--- src/rtl/mem_arbiter.sv ---
// Shares one memory bus between the instruction and data ports of the core.
// Data side wins by default; a starvation counter forces an ibus grant.
module mem_arbiter #(
    parameter int unsigned STARVE_LIMIT = 4
) (
    input  logic        clk,
    input  logic        reset,
    input  logic        i_valid,
    input  logic [63:0] i_addr,
    output logic        i_data_ok,
    output logic [31:0] i_data,
    input  logic        d_valid,
    input  logic [63:0] d_addr,
    input  logic [2:0]  d_size,
    input  logic [7:0]  d_strobe,
    input  logic [63:0] d_wdata,
    output logic        d_data_ok,
    output logic [63:0] d_data,
    output logic        m_valid,
    output logic        m_write,
    output logic [63:0] m_addr,
    output logic [2:0]  m_size,
    output logic [7:0]  m_strobe,
    output logic [63:0] m_wdata,
    input  logic        m_ready,
    input  logic [63:0] m_rdata
);

    typedef enum logic [1:0] {IDLE, BUSY_I, BUSY_D} state_e;

    localparam logic [3:0] LIMIT = 4'(STARVE_LIMIT);

    state_e      state_q;
    logic [3:0]  starve_cnt_q, starve_cnt_d;
    logic        grant_i, grant_d, ibus_force;
    logic        m_valid_q, m_write_q;
    logic [63:0] m_addr_q, m_wdata_q;
    logic [2:0]  m_size_q;
    logic [7:0]  m_strobe_q;

    always_comb begin
        ibus_force = (starve_cnt_q >= LIMIT);
        grant_i    = 1'b0;
        grant_d    = 1'b0;
        if (state_q == IDLE) begin
            if (ibus_force && i_valid) grant_i = 1'b1;
            else if (d_valid)          grant_d = 1'b1;
            else if (i_valid)          grant_i = 1'b1;
        end

        starve_cnt_d = starve_cnt_q;
        if (grant_i) begin
            starve_cnt_d = '0;
        end else if (grant_d) begin
            if (!i_valid)                starve_cnt_d = '0;
            else if (starve_cnt_q != '1) starve_cnt_d = starve_cnt_q + 4'd1;
        end
    end

    always_ff @(posedge clk) begin
        if (reset) begin
            state_q      <= IDLE;
            starve_cnt_q <= '0;
            m_valid_q    <= 1'b0;
            m_write_q    <= 1'b0;
            m_addr_q     <= '0;
            m_size_q     <= '0;
            m_strobe_q   <= '0;
            m_wdata_q    <= '0;
        end else begin
            starve_cnt_q <= starve_cnt_d;
            case (state_q)
                IDLE: begin
                    if (grant_i) begin
                        state_q    <= BUSY_I;
                        m_valid_q  <= 1'b1;
                        m_write_q  <= 1'b0;
                        m_addr_q   <= i_addr;
                        m_size_q   <= 3'd2;
                        m_strobe_q <= '0;
                        m_wdata_q  <= '0;
                    end else if (grant_d) begin
                        state_q    <= BUSY_D;
                        m_valid_q  <= 1'b1;
                        m_write_q  <= |d_strobe;
                        m_addr_q   <= d_addr;
                        m_size_q   <= d_size;
                        m_strobe_q <= d_strobe;
                        m_wdata_q  <= d_wdata;
                    end
                end
                BUSY_I, BUSY_D: begin
                    // Request fields stay put after completion; only m_valid drops.
                    if (m_ready) begin
                        state_q   <= IDLE;
                        m_valid_q <= 1'b0;
                    end
                end
                default: begin
                    state_q   <= IDLE;
                    m_valid_q <= 1'b0;
                end
            endcase
        end
    end

    // Completion is gated by the requester's current valid so an abandoned
    // request finishes on the memory side without a response pulse.
    always_comb begin
        i_data_ok = (state_q == BUSY_I) && m_ready && i_valid;
        d_data_ok = (state_q == BUSY_D) && m_ready && d_valid;
        i_data    = '0;
        d_data    = '0;
        if (i_data_ok) i_data = m_addr_q[2] ? m_rdata[63:32] : m_rdata[31:0];
        if (d_data_ok) d_data = m_rdata;
    end

    assign m_valid  = m_valid_q;
    assign m_write  = m_write_q;
    assign m_addr   = m_addr_q;
    assign m_size   = m_size_q;
    assign m_strobe = m_strobe_q;
    assign m_wdata  = m_wdata_q;

endmodule

--- config.mk ---
export PLATFORM = ihp-sg13g2
export DESIGN_NAME = mem_arbiter
export DESIGN_NICKNAME = d
export VERILOG_FILES = /design/src/rtl/mem_arbiter.sv
export SDC_FILE = /design/constraint.sdc
export NUM_CORES = 1
export LEC_CHECK = 0
export BUFFER_PORTS_ARGS = -buffer_cell sg13g2_buf_2
export CORE_UTILIZATION = 45
export CTS_CLUSTER_DIAMETER = 150
export DETAILED_ROUTE_END_ITERATION = 8
export PLACE_DENSITY = 0.8
export SLEW_MARGIN = 20
export SYNTH_ARGS = -nofsm -noshare
export SYNTH_HDL_FRONTEND = slang
export SYNTH_SLANG_ARGS = --single-unit
export TNS_END_PERCENT = 50
--- constraint.sdc ---
create_clock -name clk -period 3.3 [get_ports clk]
set_input_delay 0.165 -clock clk [delete_from_list [all_inputs] [get_ports clk]]
set_output_delay 0.165 -clock clk [all_outputs]
set_load 0.01 [all_outputs]
# ---- After elaboration in Yosys (flattened, before gate mapping)
# Index checks and enable logic that the tools add are counted.
# W data, S select, Z words.
dict set report op_classes {
  n_addsub 1
  magnitude_cmp 1
  n_eq_ne 6
  n_mux 30
  reduce_logical 13
}
# cell n
set ops {}
lappend ops {{$mux W64} 5}
lappend ops {{$mux W32} 2}
lappend ops {{$mux W8} 2}
lappend ops {{$mux W1} 12}
lappend ops {{$mux W4} 2}
lappend ops {{$reduce_or A8 Y1} 1}
lappend ops {{$mux W2} 3}
lappend ops {{$mux W3} 2}
lappend ops {{$reduce_and A2 Y1} 3}
lappend ops {{$logic_and A1 B1 Y1} 5}
lappend ops {{$add A4 B1 Y4 const B} 1}
lappend ops {{$ge A4 B3 Y1 const B} 1}
lappend ops {{$ne A4 B4 Y1 const B} 1}
lappend ops {{$pmux W2 S2} 1}
lappend ops {{$reduce_or A2 Y1} 2}
lappend ops {{$ne A3 B3 Y1 const B} 1}
lappend ops {{$eq A2 B1 Y1 const B} 1}
lappend ops {{$eq A2 B2 Y1 const B} 1}
lappend ops {{$logic_not A2 Y1} 1}
lappend ops {{$ne A2 B1 Y1 const B} 1}
lappend ops {{$ne A2 B2 Y1 const B} 1}
lappend ops {{$pmux W1 S2} 1}
lappend ops {{$reduce_bool A2 Y1} 1}
dict set report totals {
  reg_bits 147
  elab_cells 59
}

# ---- Longest topological paths before layout
# Gate-level depths: netlist of run 1.
dict set report logic_depth {
  depth_word 7
  ltp_mapped 8
}

# ---- Least setup slack after synthesis of run 1
# No wires, ideal clock.
dict set report synth_path {
  path_kind {reg2reg}
  from {register state_q[1]}
  to {register m_addr_q[2] (netlist: m_addr[2])}
  setup_ns 0.138
  arrival_time_ns 0.928
  slack_ns 2.234
  path_stages_with_launch 9
  n_path_buf 4
  cell_sequence {dfrbpq_1 -> buf_8 -> nor2_2 -> and3_1 -> buf_8 -> buf_16 -> buf_16 -> a22oi_1 -> a221oi_1}
}
dict set report synth_between {
  elab_chain_cells 4
  word_cells_on_any_way 6
  classes_between {3 x mux; 3 x reduce/logical}
}
# item line
set synth_lines {}
lappend synth_lines {{from (decl)} 33} ;# state_e state_q;
lappend synth_lines {{from (signal assigned)} 62} ;# state_q <= IDLE;
lappend synth_lines {{from (signal assigned)} 75} ;# state_q <= BUSY_I;
lappend synth_lines {{from (signal assigned)} 83} ;# state_q <= BUSY_D;
lappend synth_lines {{$logic_not A2 Y1 (*)} {45, 72}}
lappend synth_lines {{$mux W1} 45} ;# if (state_q == IDLE) begin
lappend synth_lines {{$reduce_bool A2 Y1 (no source line)} n/a}
lappend synth_lines {{$reduce_and A2 Y1 (no source line)} n/a}
lappend synth_lines {{to (signal assigned)} 78} ;# m_addr_q <= i_addr;
lappend synth_lines {{to (signal assigned)} 86} ;# m_addr_q <= d_addr;
lappend synth_lines {{to (decl)} 37} ;# logic [63:0] m_addr_q, m_wdata_q;
# Every way passes the cells marked *; elsewhere a longest branch is shown, timed or not.
# A chain may end at the register's enable or synchronous reset.

# ---- Final worst setup path of run 1
dict set report layout_path {
  from {register state_q[0]}
  to {output port d_data[51]}
}
dict set report layout_between {
  elab_chain_cells 4
}
# item line
set layout_lines {}
lappend layout_lines {{$eq A2 B2 Y1} 111} ;# d_data_ok = (state_q == BUSY_D) && m_ready && d_valid;
lappend layout_lines {{$logic_and A1 B1 Y1 (2 in series)} 111}
lappend layout_lines {{$mux W64} 115} ;# if (d_data_ok) d_data = m_rdata;
lappend layout_lines {{to (decl)} 18} ;# output logic [63:0] d_data,
# Every way passes these cells.

==> out/metrics.cfg, run 1 <==
[detailed_routing]
drt.antenna.violating_nets=0
vias=10237
dr.first_iter.drc_count=877
wl_per_cell_um=29.3
drc=0
dr.pass1.iters=5
drt_wl_total_um=53000
via_per_inst=5.67

[setup_path]
cp.arrival_ns=1.82
ff2ff_setup_slack_ns=1.52
crit_family=buffers and inverters
critPathMostFrequentCell=buf_1
crit_path_end_kind=output pin
crit_start=state_q[0]
path_class=flip-flop to output pin
endpoint=d_data[51]
crit_fanout=8
required_ns=3.13
rr_endpoint=m_addr[27]
path_buf_inv=7
crit_cells=9
cp_slowest_cell=and4_1
rr_worst_depth=8
start_kind=flip-flop
max_stage_delay_ns=0.23
r2r_start=starve_cnt_q[2]
crit_chain=inv_1 > and4_1 > buf_1 > buf_1 > buf_1 > buf_1 > buf_1 > and2_1 > buf_2

[layout]
seq_area_um2=7200
design_area_um2=23600
finalNonFillerCells=1807
area_growth_pct=61.5
fin_util=0.739
fillCellCount=1341
multi_input_area_um2=5650
diodes=0
fin_nets=2068
drive_gt1_frac=0.310

[die]
rows=47
initial_core_util=0.457
die_y_um=215
dieArea_um2=46200
taps=0
ios=511
core_um2=31900
die_width_um=215

[global_route]
grt_pass1_wl_um=76100
antenna_found_initial=0
grt_max_degree=17
overflow=0
grt_pass1_vias=10101
gr-usage-all-layers=0.145

[placed_design]
place.port_buffers=510
place_congestion=0.608
place.detailed.instances=1611
place_area_um2=19800
dp_hpwl_um=38900
pre_cts_ws_ns=1.61

[clock_tree]
clkTransAtPathRegs_ns=0.02
ctsRootBufferMaster=buf_8
clk_latency_ns=0.37
clkSinkCount=147
tritoncts=done
cts_setup_buffers=0
cts_made_buffers=49
htreeDepth=5
clk_path_buf_depth=3

[flow_run]
max-cap-violations=0

[synthesis]
synth.avg_cell_area_um2=15.7
postSynthCellCount=930
yosys.area.top_type=dfrbpq_1
synthTopCellsByCount=216 x nand2_1, 147 x dfrbpq_1, 109 x a21oi_1
ys_types=28
synth.top_cell.area_share=0.494
syn_area_um2=14600
yosys_warnings=1
synth_most_common_cell=nand2_1
ys_seq_elements=147
yosys-top-cells-area=dfrbpq_1 49%, nand2_1 11%, a21oi_1 6.8%
ys.flop_type=dfrbpq_1
yosysSeqAreaShare=0.494

[outcome]
status=complete, but fails checks
violations=fanout limit

[sta]
maxSlewHeadroom=0.850
post-route-period-util=0.602
max_slew.worst_pin.slew_ns=0.377
max_freq_mhz=503
min_period_ns=1.99
drv_fanout=1
slew_violations=0
finalSetupTns_ns=0
setup_ws_ns=1.31
rsz0062_at_grt=no
setup_viol=0
clock_skew_ns=0.00802
hold_viol=0

[power_and_ir_drop]
leakagePower_uw=0.741
peakVddDrop_v=0.00889
p_per_area_nw_per_um2=232

[min_path]
hold_class=primary input to flip-flop

-- stage by stage --
stage / hold WS (ns) / power [µW]
floorplan: 0.266 / 2990
finish: 0.0131 / 5460
detailed placement: 0.276 / 3250
global route: 0.00585 / 5630
global placement: 0.273 / 3230
CTS: 0.00153 / 5440
-- cell usage in the layout (no fill, tap or decap) --
cell type      count
buf_1            116
buf_2            510
nand4_1            1
tiehi            147
nor2_2             1
buf_16            16
dlygate4sd3_1    134
nor4_1             2
and3_1             2
nand2b_2           1
dfrbpq_1         147
and2_1            67
or4_1              1
buf_8             33
nor2b_1           33
or2_1              2
nor3_1             2
a22oi_1           67
nor2_1            36
inv_1             87
o21ai_1            7
nand3b_1           1
and4_1             1
a21o_1             2
nand2_1          216
a221oi_1          64
nand3_1            2
a21oi_1          109
-- final cells by class --
cell class	instances	share of cell area
Clock inverter	13	0.00300
Tie cell	147	0.0453
Timing Repair Buffer	760	0.325
Clock buffer	49	0.0639
Inverter	74	0.0171
Sequential cell	147	0.306
Multi-Input combinational cell	617	0.240
-- per-layer routing --
layer   GRT usage  up-vias  routed length, µm
Metal5          0        -                 34
Metal4     0.0122        9               4330
Metal3      0.212      616              22400
Metal2      0.374     4754              26100
Metal1          -     4858                  -
-- cell families after synthesis --
group                  synth area share
AOI/OAI and AO/OA                 0.187
buffers and inverters             0.118
DFF                               0.494
other                          0.000498
and+or+nand+nor                   0.200
-- sequential cells by signal, summed over array words and instances (netlist names) --
| register | flops |
|---|---|
| m_wdata | 64 |
| m_strobe | 8 |
| state_q | 2 |
| m_addr | 64 |
| m_write | 1 |
| starve_cnt_q | 4 |
| m_size | 3 |
| m_valid | 1 |
-- tightest hold or removal path, cell delays in order --
cell      delay, ns
buf_2          0.06
inv_1          0.04
a221oi_1       0.07
-- power by group --
| part | switching [µW] | internal (µW) | total, µW |
|---|---|---|---|
| clock | 646 | 1450 | 2090 |
| sequential | 49.7 | 2580 | 2630 |
| combinational | 391 | 351 | 742 |
| total | 1090 | 4370 | 5460 |
-- how the worst min path moves through the flow --
| stage | start | to | slack, ns | cells after the start |
|---|---|---|---|---|
| final | i_addr[4] | m_addr[4] | 0.01 | 3 |
| after global routing | i_addr[4] | m_addr[4] | 0.006 | 3 |
| after CTS | i_addr[52] | m_addr[52] | 0.002 | 3 |
| after detailed placement | m_strobe[7] | m_strobe[7] | 0.28 | 2 |
| after global placement | m_strobe[1] | m_strobe[1] | 0.27 | 2 |
| after floorplan | d_wdata[63] | m_wdata[63] | 0.27 | 2 |
-- timing repair --
| item | in CTS | in global routing |
|---|---|---|
| resized for setup | 0 | 0 |
| hold buffers | 134 | 0 |
| setup endpoints to repair | 0 | 0 |
| hold endpoints to repair | 134 | 0 |
Power figures use the tool's default switching activity.
==> inputs of run 2 (changes only) <==
--- a/config.mk
+++ b/config.mk
@@ -5,11 +5,12 @@
 export SDC_FILE = /design/constraint.sdc
 export NUM_CORES = 1
 export LEC_CHECK = 0
+export ABC_AREA = 1
 export BUFFER_PORTS_ARGS = -buffer_cell sg13g2_buf_2
-export CORE_UTILIZATION = 45
+export CORE_UTILIZATION = 42
 export CTS_CLUSTER_DIAMETER = 150
 export DETAILED_ROUTE_END_ITERATION = 8
-export PLACE_DENSITY = 0.8
+export PLACE_DENSITY = 0.78
 export SLEW_MARGIN = 20
 export SYNTH_ARGS = -nofsm -noshare
 export SYNTH_HDL_FRONTEND = slang
==> constraint.sdc (replaced) <==
create_clock -name clk -period 1.7 [get_ports clk]
set_input_delay 0.085 -clock clk [delete_from_list [all_inputs] [get_ports clk]]
set_output_delay 0.085 -clock clk [all_outputs]
set_load 0.01 [all_outputs]
==> run 2 against run 1 <==
The run still ends with fanout limit unresolved. Via count is 9.3% higher. First-iteration DRC count is 5.2% higher. Synthesized area is 2.6% higher. Critical endpoint is now m_addr[7]. Count of clock-buffer cells in the layout stayed put. Worst setup slack worse by 1.2 ns.
==> out/metrics.cfg, run 2 <==
[setup_path]
crit_path_end_kind=flip-flop
crit_family=buffers and inverters
start_kind=flip-flop
crit_fanout=7
rr_endpoint=m_addr[7]
crit_start=state_q[1]
path_buf_inv=4
path_class=flip-flop to flip-flop
r2r_start=state_q[1]
max_stage_delay_ns=0.39
ff2ff_setup_slack_ns=0.09
critPathMostFrequentCell=buf_1
cp.arrival_ns=1.85
required_ns=1.94
cp_slowest_cell=dlygate4sd3_1
crit_chain=nor3_2 > nand2_2 > buf_1 > buf_8 > buf_1 > nand2b_1 > o21ai_1 > dlygate4sd3_1 > a21oi_1
rr_worst_depth=9

[flow_run]
max-cap-violations=0

[sta]
hold_viol=0
max_slew.worst_pin.slew_ns=0.242
min_period_ns=1.61
post-route-period-util=0.948
drv_fanout=1
slew_violations=0
setup_ws_ns=0.0889
max_freq_mhz=621
clock_skew_ns=0.0104
maxSlewHeadroom=0.904
setup_viol=0

[layout]
fin_util=0.725
layout_common_cells=530 x buf_2, 298 x nor2_1, 168 x dlygate4sd3_1
fin_nets=2304
area_growth_pct=68.8
drive_gt1_frac=0.292
final_common_cell=buf_2
diodes=0
fillCellCount=1524

[die]
die_width_um=224
rows=49
die_y_um=224
taps=0
ios=511
core_um2=34900
initial_core_util=0.429
dieArea_um2=50000

[min_path]
min_to=m_addr[20]
hold_path.startpoint=d_addr[20]
hold_class=primary input to flip-flop
hold_depth=5

[global_route]
gr-usage-all-layers=0.146
grt_pass1_wl_um=83400
antenna_found_initial=0
grt_pass1_vias=10844
grt_max_degree=17
overflow=0

[detailed_routing]
drt-metal2-wl_um=28200
vias=11187
via_per_inst=5.48
dr_wl_metal3_um=24000
drt.antenna.violating_nets=0
route.metal4.wl_um=4810
drt_wl_total_um=57000
dr.first_iter.drc_count=923
wl_per_cell_um=27.9
dr.pass1.iters=5
drc=0

[power_and_ir_drop]
seqPwrFrac=0.464
switching_share=0.219
p_per_area_nw_per_um2=454
leakagePower_uw=0.836
p_sw_uw=2510
internal-power_uw=8950
peakVddDrop_v=0.00809
clkPwrFrac=0.355
p_comb_frac=0.181

[clock_tree]
clk_latency_ns=0.37
clkTransAtPathRegs_ns=0.03
cts_made_buffers=49
clkSinkCount=147
htreeDepth=5
tritoncts=done
ctsRootBufferMaster=buf_8
clk_path_buf_depth=3

[synthesis]
yosys_warnings=1
yosysSeqAreaShare=0.481
syn_area_um2=15000
yosys.area.top_type=dfrbpq_1
yosys-top-cells-area=dfrbpq_1 48%, nor2_1 14%, nor3_1 7.6%
ys_seq_elements=147
ys_types=26
postSynthCellCount=1099
synth_most_common_cell=nor2_1
synth.top_cell.area_share=0.481
ys.flop_type=dfrbpq_1
synth.avg_cell_area_um2=13.6
synthTopCellsByCount=298 x nor2_1, 147 x dfrbpq_1, 146 x nand2_1

[placed_design]
place_congestion=0.651
dp_hpwl_um=39900
place.port_buffers=510
pre_cts_ws_ns=0.269

[outcome]
violations=fanout limit
status=complete, but fails checks

[run 2: cell types whose count changed in the layout (fill, tap and decap cells not counted), moves of 60 or more]
cell      before  now
and2_1        67    0
nor3_1         2  124
nand2_1      216  146
nand3_1        2   62
nor2_1        36  298
a22oi_1       67    0
a221oi_1      64    0
[run 2: stage by stage]
step | instances | setup TNS, ns | power [µW] | cell area (µm²) | hold slack, ns
2_1_floorplan | 1245 | 0 | 6210 | 16000 | 0.203
4_1_cts | 2035 | 0 | 11300 | 25100 | 0.000596
3_5_place_dp | 1805 | 0 | 7020 | 20800 | 0.276
5_1_grt | 2043 | -0.0998 | 11900 | 25300 | 0.0108
6_report | 2043 | 0 | 11500 | 25300 | 0.0106
3_3_place_gp | 1805 | 0 | 6990 | 20800 | 0.273
[run 2: worst max-delay path by stage]
stage	to	slack, ns	cells after the start
after detailed placement	d_data[17]	0.27	7
after global routing	m_addr[0]	-0.03	9
after CTS	m_addr[57]	0.01	9
after global placement	d_data[44]	0.29	7
final	m_addr[7]	0.09	9
after floorplan	d_data[35]	0.72	6
[run 2: worst reg2reg max path: stages (launching register included)]
cell and delay [ns]:
dfrbpq_2 0.21, nor3_2 0.22, nand2_2 0.10, buf_1 0.12, buf_8 0.10, buf_1 0.13
nand2b_1 0.07, o21ai_1 0.06, dlygate4sd3_1 0.39, a21oi_1 0.07
[run 2: power groups by stage]
stage	logic (µW)	clock network [µW]	registers, µW
floorplan	834	0	5380
global placement	1650	0	5330
detailed placement	1680	0	5340
CTS	1960	4070	5310
global route	2250	4280	5350
finish	2070	4070	5320
[run 2: repair_timing]
action | in CTS | in global routing
setup buffers | 0 | 8
pin swaps | 0 | 3
gates cloned | 0 | 0
setup endpoints to repair | 45 | 61
hold buffers | 168 | 0
gates resized for setup | 2 | 13
endpoints found under the hold margin | 126 | 0
[run 2: cell families after synthesis]
| logic type | Yosys count | synth area share |
|---|---|---|
| other | 1 | 0.000485 |
| buffers and inverters | 144 | 0.0798 |
| XOR/XNOR | 1 | 0.000970 |
| AND/OR/NAND/NOR | 686 | 0.364 |
| AO/OA/AOI/OAI | 120 | 0.0731 |
| flip-flops | 147 | 0.481 |
[run 2: layout make-up]
class                           count  area [µm²]  area share
Clock inverter                     13        70.8     0.00280
Clock buffer                       49        1500      0.0596
Multi-Input combinational cell    807        6560       0.260
Timing Repair Buffer              828        8550       0.339
Inverter                           52         292      0.0116
Sequential cell                   147        7200       0.285
Tie cell                          147        1070      0.0423
[run 2: metal layers]
layer,part of all wire,global-route usage
Metal4,0.084,0.0157
Metal3,0.42,0.215
Metal5,0.00070,0
Metal2,0.49,0.371
==> inputs of run 3 (changes only) <==
--- a/config.mk
+++ b/config.mk
@@ -7,10 +7,11 @@
 export LEC_CHECK = 0
 export ABC_AREA = 1
 export BUFFER_PORTS_ARGS = -buffer_cell sg13g2_buf_2
-export CORE_UTILIZATION = 42
+export CORE_UTILIZATION = 45
 export CTS_CLUSTER_DIAMETER = 150
 export DETAILED_ROUTE_END_ITERATION = 8
-export PLACE_DENSITY = 0.78
+export MAX_ROUTING_LAYER = Metal4
+export PLACE_DENSITY = 0.8
 export SLEW_MARGIN = 20
 export SYNTH_ARGS = -nofsm -noshare
 export SYNTH_HDL_FRONTEND = slang
==> constraint.sdc (replaced) <==
create_clock -name clk -period 2.05 [get_ports clk]
set_input_delay 0.1025 -clock clk [delete_from_list [all_inputs] [get_ports clk]]
set_output_delay 0.1025 -clock clk [all_outputs]
set_load 0.01 [all_outputs]
==> run 3 against run 2 <==
The flow still finishes with violations (fanout limit). Sequential cell count unchanged. Global-route usage increased by 5.9 points. Via count decreased by 4.7%. Worst setup slack better by 0.14 ns. Wire length down 4.7%. Core utilization grew 2.4 points. Register-to-register slack better by 0.14 ns. Combinational power fell by 21%. Hold slack improved by 0.0077 ns. First-iteration DRC count down 23%. Sequential power down 17%. Highest routed layer is now Metal4.
==> out/metrics.cfg, run 3 (synthesized netlist as in run 2, its figures left out) <==
[die]
die_y_um=217
initial_core_util=0.463
taps=0
die_width_um=217
rows=47
core_um2=32300
dieArea_um2=47200
ios=511

[global_route]
use_metal2=0.379
global_route.usage.metal4=0.0132
grt_pass1_wl_um=79600
grtUsagemetal3=0.219
top_usage_layer=Metal2
gr-usage-all-layers=0.205
overflow=0
grt_pass1_vias=10616
grt_max_degree=17
antenna_found_initial=0

[detailed_routing]
vias=10657
drc=0
wl_per_cell_um=27.5
drt_wl_total_um=54300
drt.antenna.violating_nets=0
dr.first_iter.drc_count=715
dr.pass1.iters=5
via_per_inst=5.39

[sta]
clock_skew_ns=0.0125
min_period_ns=1.82
drv_fanout=1
max_freq_mhz=550
setup_viol=0
maxSlewHeadroom=0.851
hold_viol=0
rsz0062_at_grt=no
post-route-period-util=0.888
slew_violations=0
max_slew.worst_pin.slew_ns=0.373
finalSetupTns_ns=0

[power_and_ir_drop]
peakVddDrop_v=0.00638
p_total_uw=9430
clkPwrFrac=0.361
switching_share=0.222
p_sw_uw=2090
internal-power_uw=7340
p_comb_frac=0.172
leakagePower_uw=0.706
seqPwrFrac=0.467
p_per_area_nw_per_um2=390

[placed_design]
place_congestion=0.800
place.port_buffers=510
place_area_um2=20700
dp_hpwl_um=40500
place.detailed.instances=1800

[setup_path]
cp.arrival_ns=2.06
max_stage_delay_ns=0.38
crit_chain=nor3_2 > nand2_2 > buf_1 > buf_1 > nand2_1 > nand2_1 > dlygate4sd3_1 > nor2_1 > nor3_1
r2r_start=state_q[1]
cp_slowest_cell=dlygate4sd3_1
required_ns=2.29
path_buf_inv=3
endpoint=m_addr[50]
path_class=flip-flop to flip-flop
crit_path_end_kind=flip-flop
rr_worst_depth=9
ff2ff_setup_slack_ns=0.23
start_kind=flip-flop
crit_cells=9
crit_fanout=8
rr_endpoint=m_addr[50]
crit_family=buffers and inverters
crit_start=state_q[1]

[layout]
finalNonFillerCells=1977
fin_nets=2238
drive_gt1_frac=0.288
fillCellCount=1490
final_common_cell=buf_2
design_area_um2=24200
layout_common_cells=513 x buf_2, 298 x nor2_1, 147 x dfrbpq_1, 147 x tiehi, 146 x nand2_1
area_growth_pct=61.7
diodes=0

[min_path]
hold_path.startpoint=d_addr[35]
hold_class=primary input to flip-flop

[clock_tree]
clk_path_buf_depth=3
clk_latency_ns=0.37
clkSinkCount=147
htreeDepth=5
cts_made_buffers=49
tritoncts=done
cts_setup_buffers=0
ctsRootBufferMaster=buf_8
clkTransAtPathRegs_ns=0.03

[outcome]
violations=fanout limit
status=complete, but fails checks

[flow_run]
max-cap-violations=0

==> run 3: worst min path at each step <==
| stage | end | cells after the start | slack [ns] |
|---|---|---|---|
| 2_1_floorplan | m_size[2] | 2 | 0.22 |
| 3_3_place_gp | m_addr[24] | 2 | 0.28 |
| 3_5_place_dp | m_addr[10] | 2 | 0.28 |
| 4_1_cts | m_addr[31] | 5 | 0.000005 |
| 5_1_grt | m_addr[33] | 5 | 0.001 |
| 6_report | m_addr[35] | 5 | 0.02 |
==> run 3: power groups by stage <==
stage	Combinational [µW]	Clock, µW	Sequential (µW)
after floorplan	692	0	4460
after global placement	1380	0	4410
after detailed placement	1410	0	4420
after CTS	1570	3380	4400
after global routing	1770	3560	4420
final	1630	3400	4400
==> run 3: cell type report <==
cell class / count / area [µm²] / share of cell area
Tie cell: 147 / 1070 / 0.0441
Clock inverter: 13 / 70.8 / 0.00292
Multi-Input combinational cell: 807 / 6560 / 0.271
Sequential cell: 147 / 7200 / 0.298
Clock buffer: 49 / 1500 / 0.0622
Timing Repair Buffer: 762 / 7500 / 0.310
Inverter: 52 / 290 / 0.0120
==> run 3: routing by layer <==
metal	wire, µm	part of all wire
Metal5	0	0
Metal2	27600	0.51
Metal3	23100	0.43
Metal4	3610	0.066
==> run 3: timing repair <==
item / in CTS / in global routing
hold buffers: 115 / 0
hold endpoints to repair: 103 / 0
resized for setup: 0 / 0
==> run 3: worst register-to-register path, stage by stage, from the launching register on <==
cell           delay (ns)
dfrbpq_1             0.22
nor3_2               0.27
nand2_2              0.20
buf_1                0.20
buf_1                0.17
nand2_1              0.06
nand2_1              0.05
dlygate4sd3_1        0.38
nor2_1               0.09
nor3_1               0.06
==> run 3: stage by stage <==
stage | hold slack (ns) | worst slack [ns] | util
final | 0.0183 | 0.230 | 0.749
after global routing | 0.00141 | 0.0620 | 0.749
after CTS | 0.00000477 | 0.257 | 0.749
after detailed placement | 0.284 | 0.491 | 0.642
after global placement | 0.280 | 0.536 | 0.642
after floorplan | 0.221 | 1.06 | -
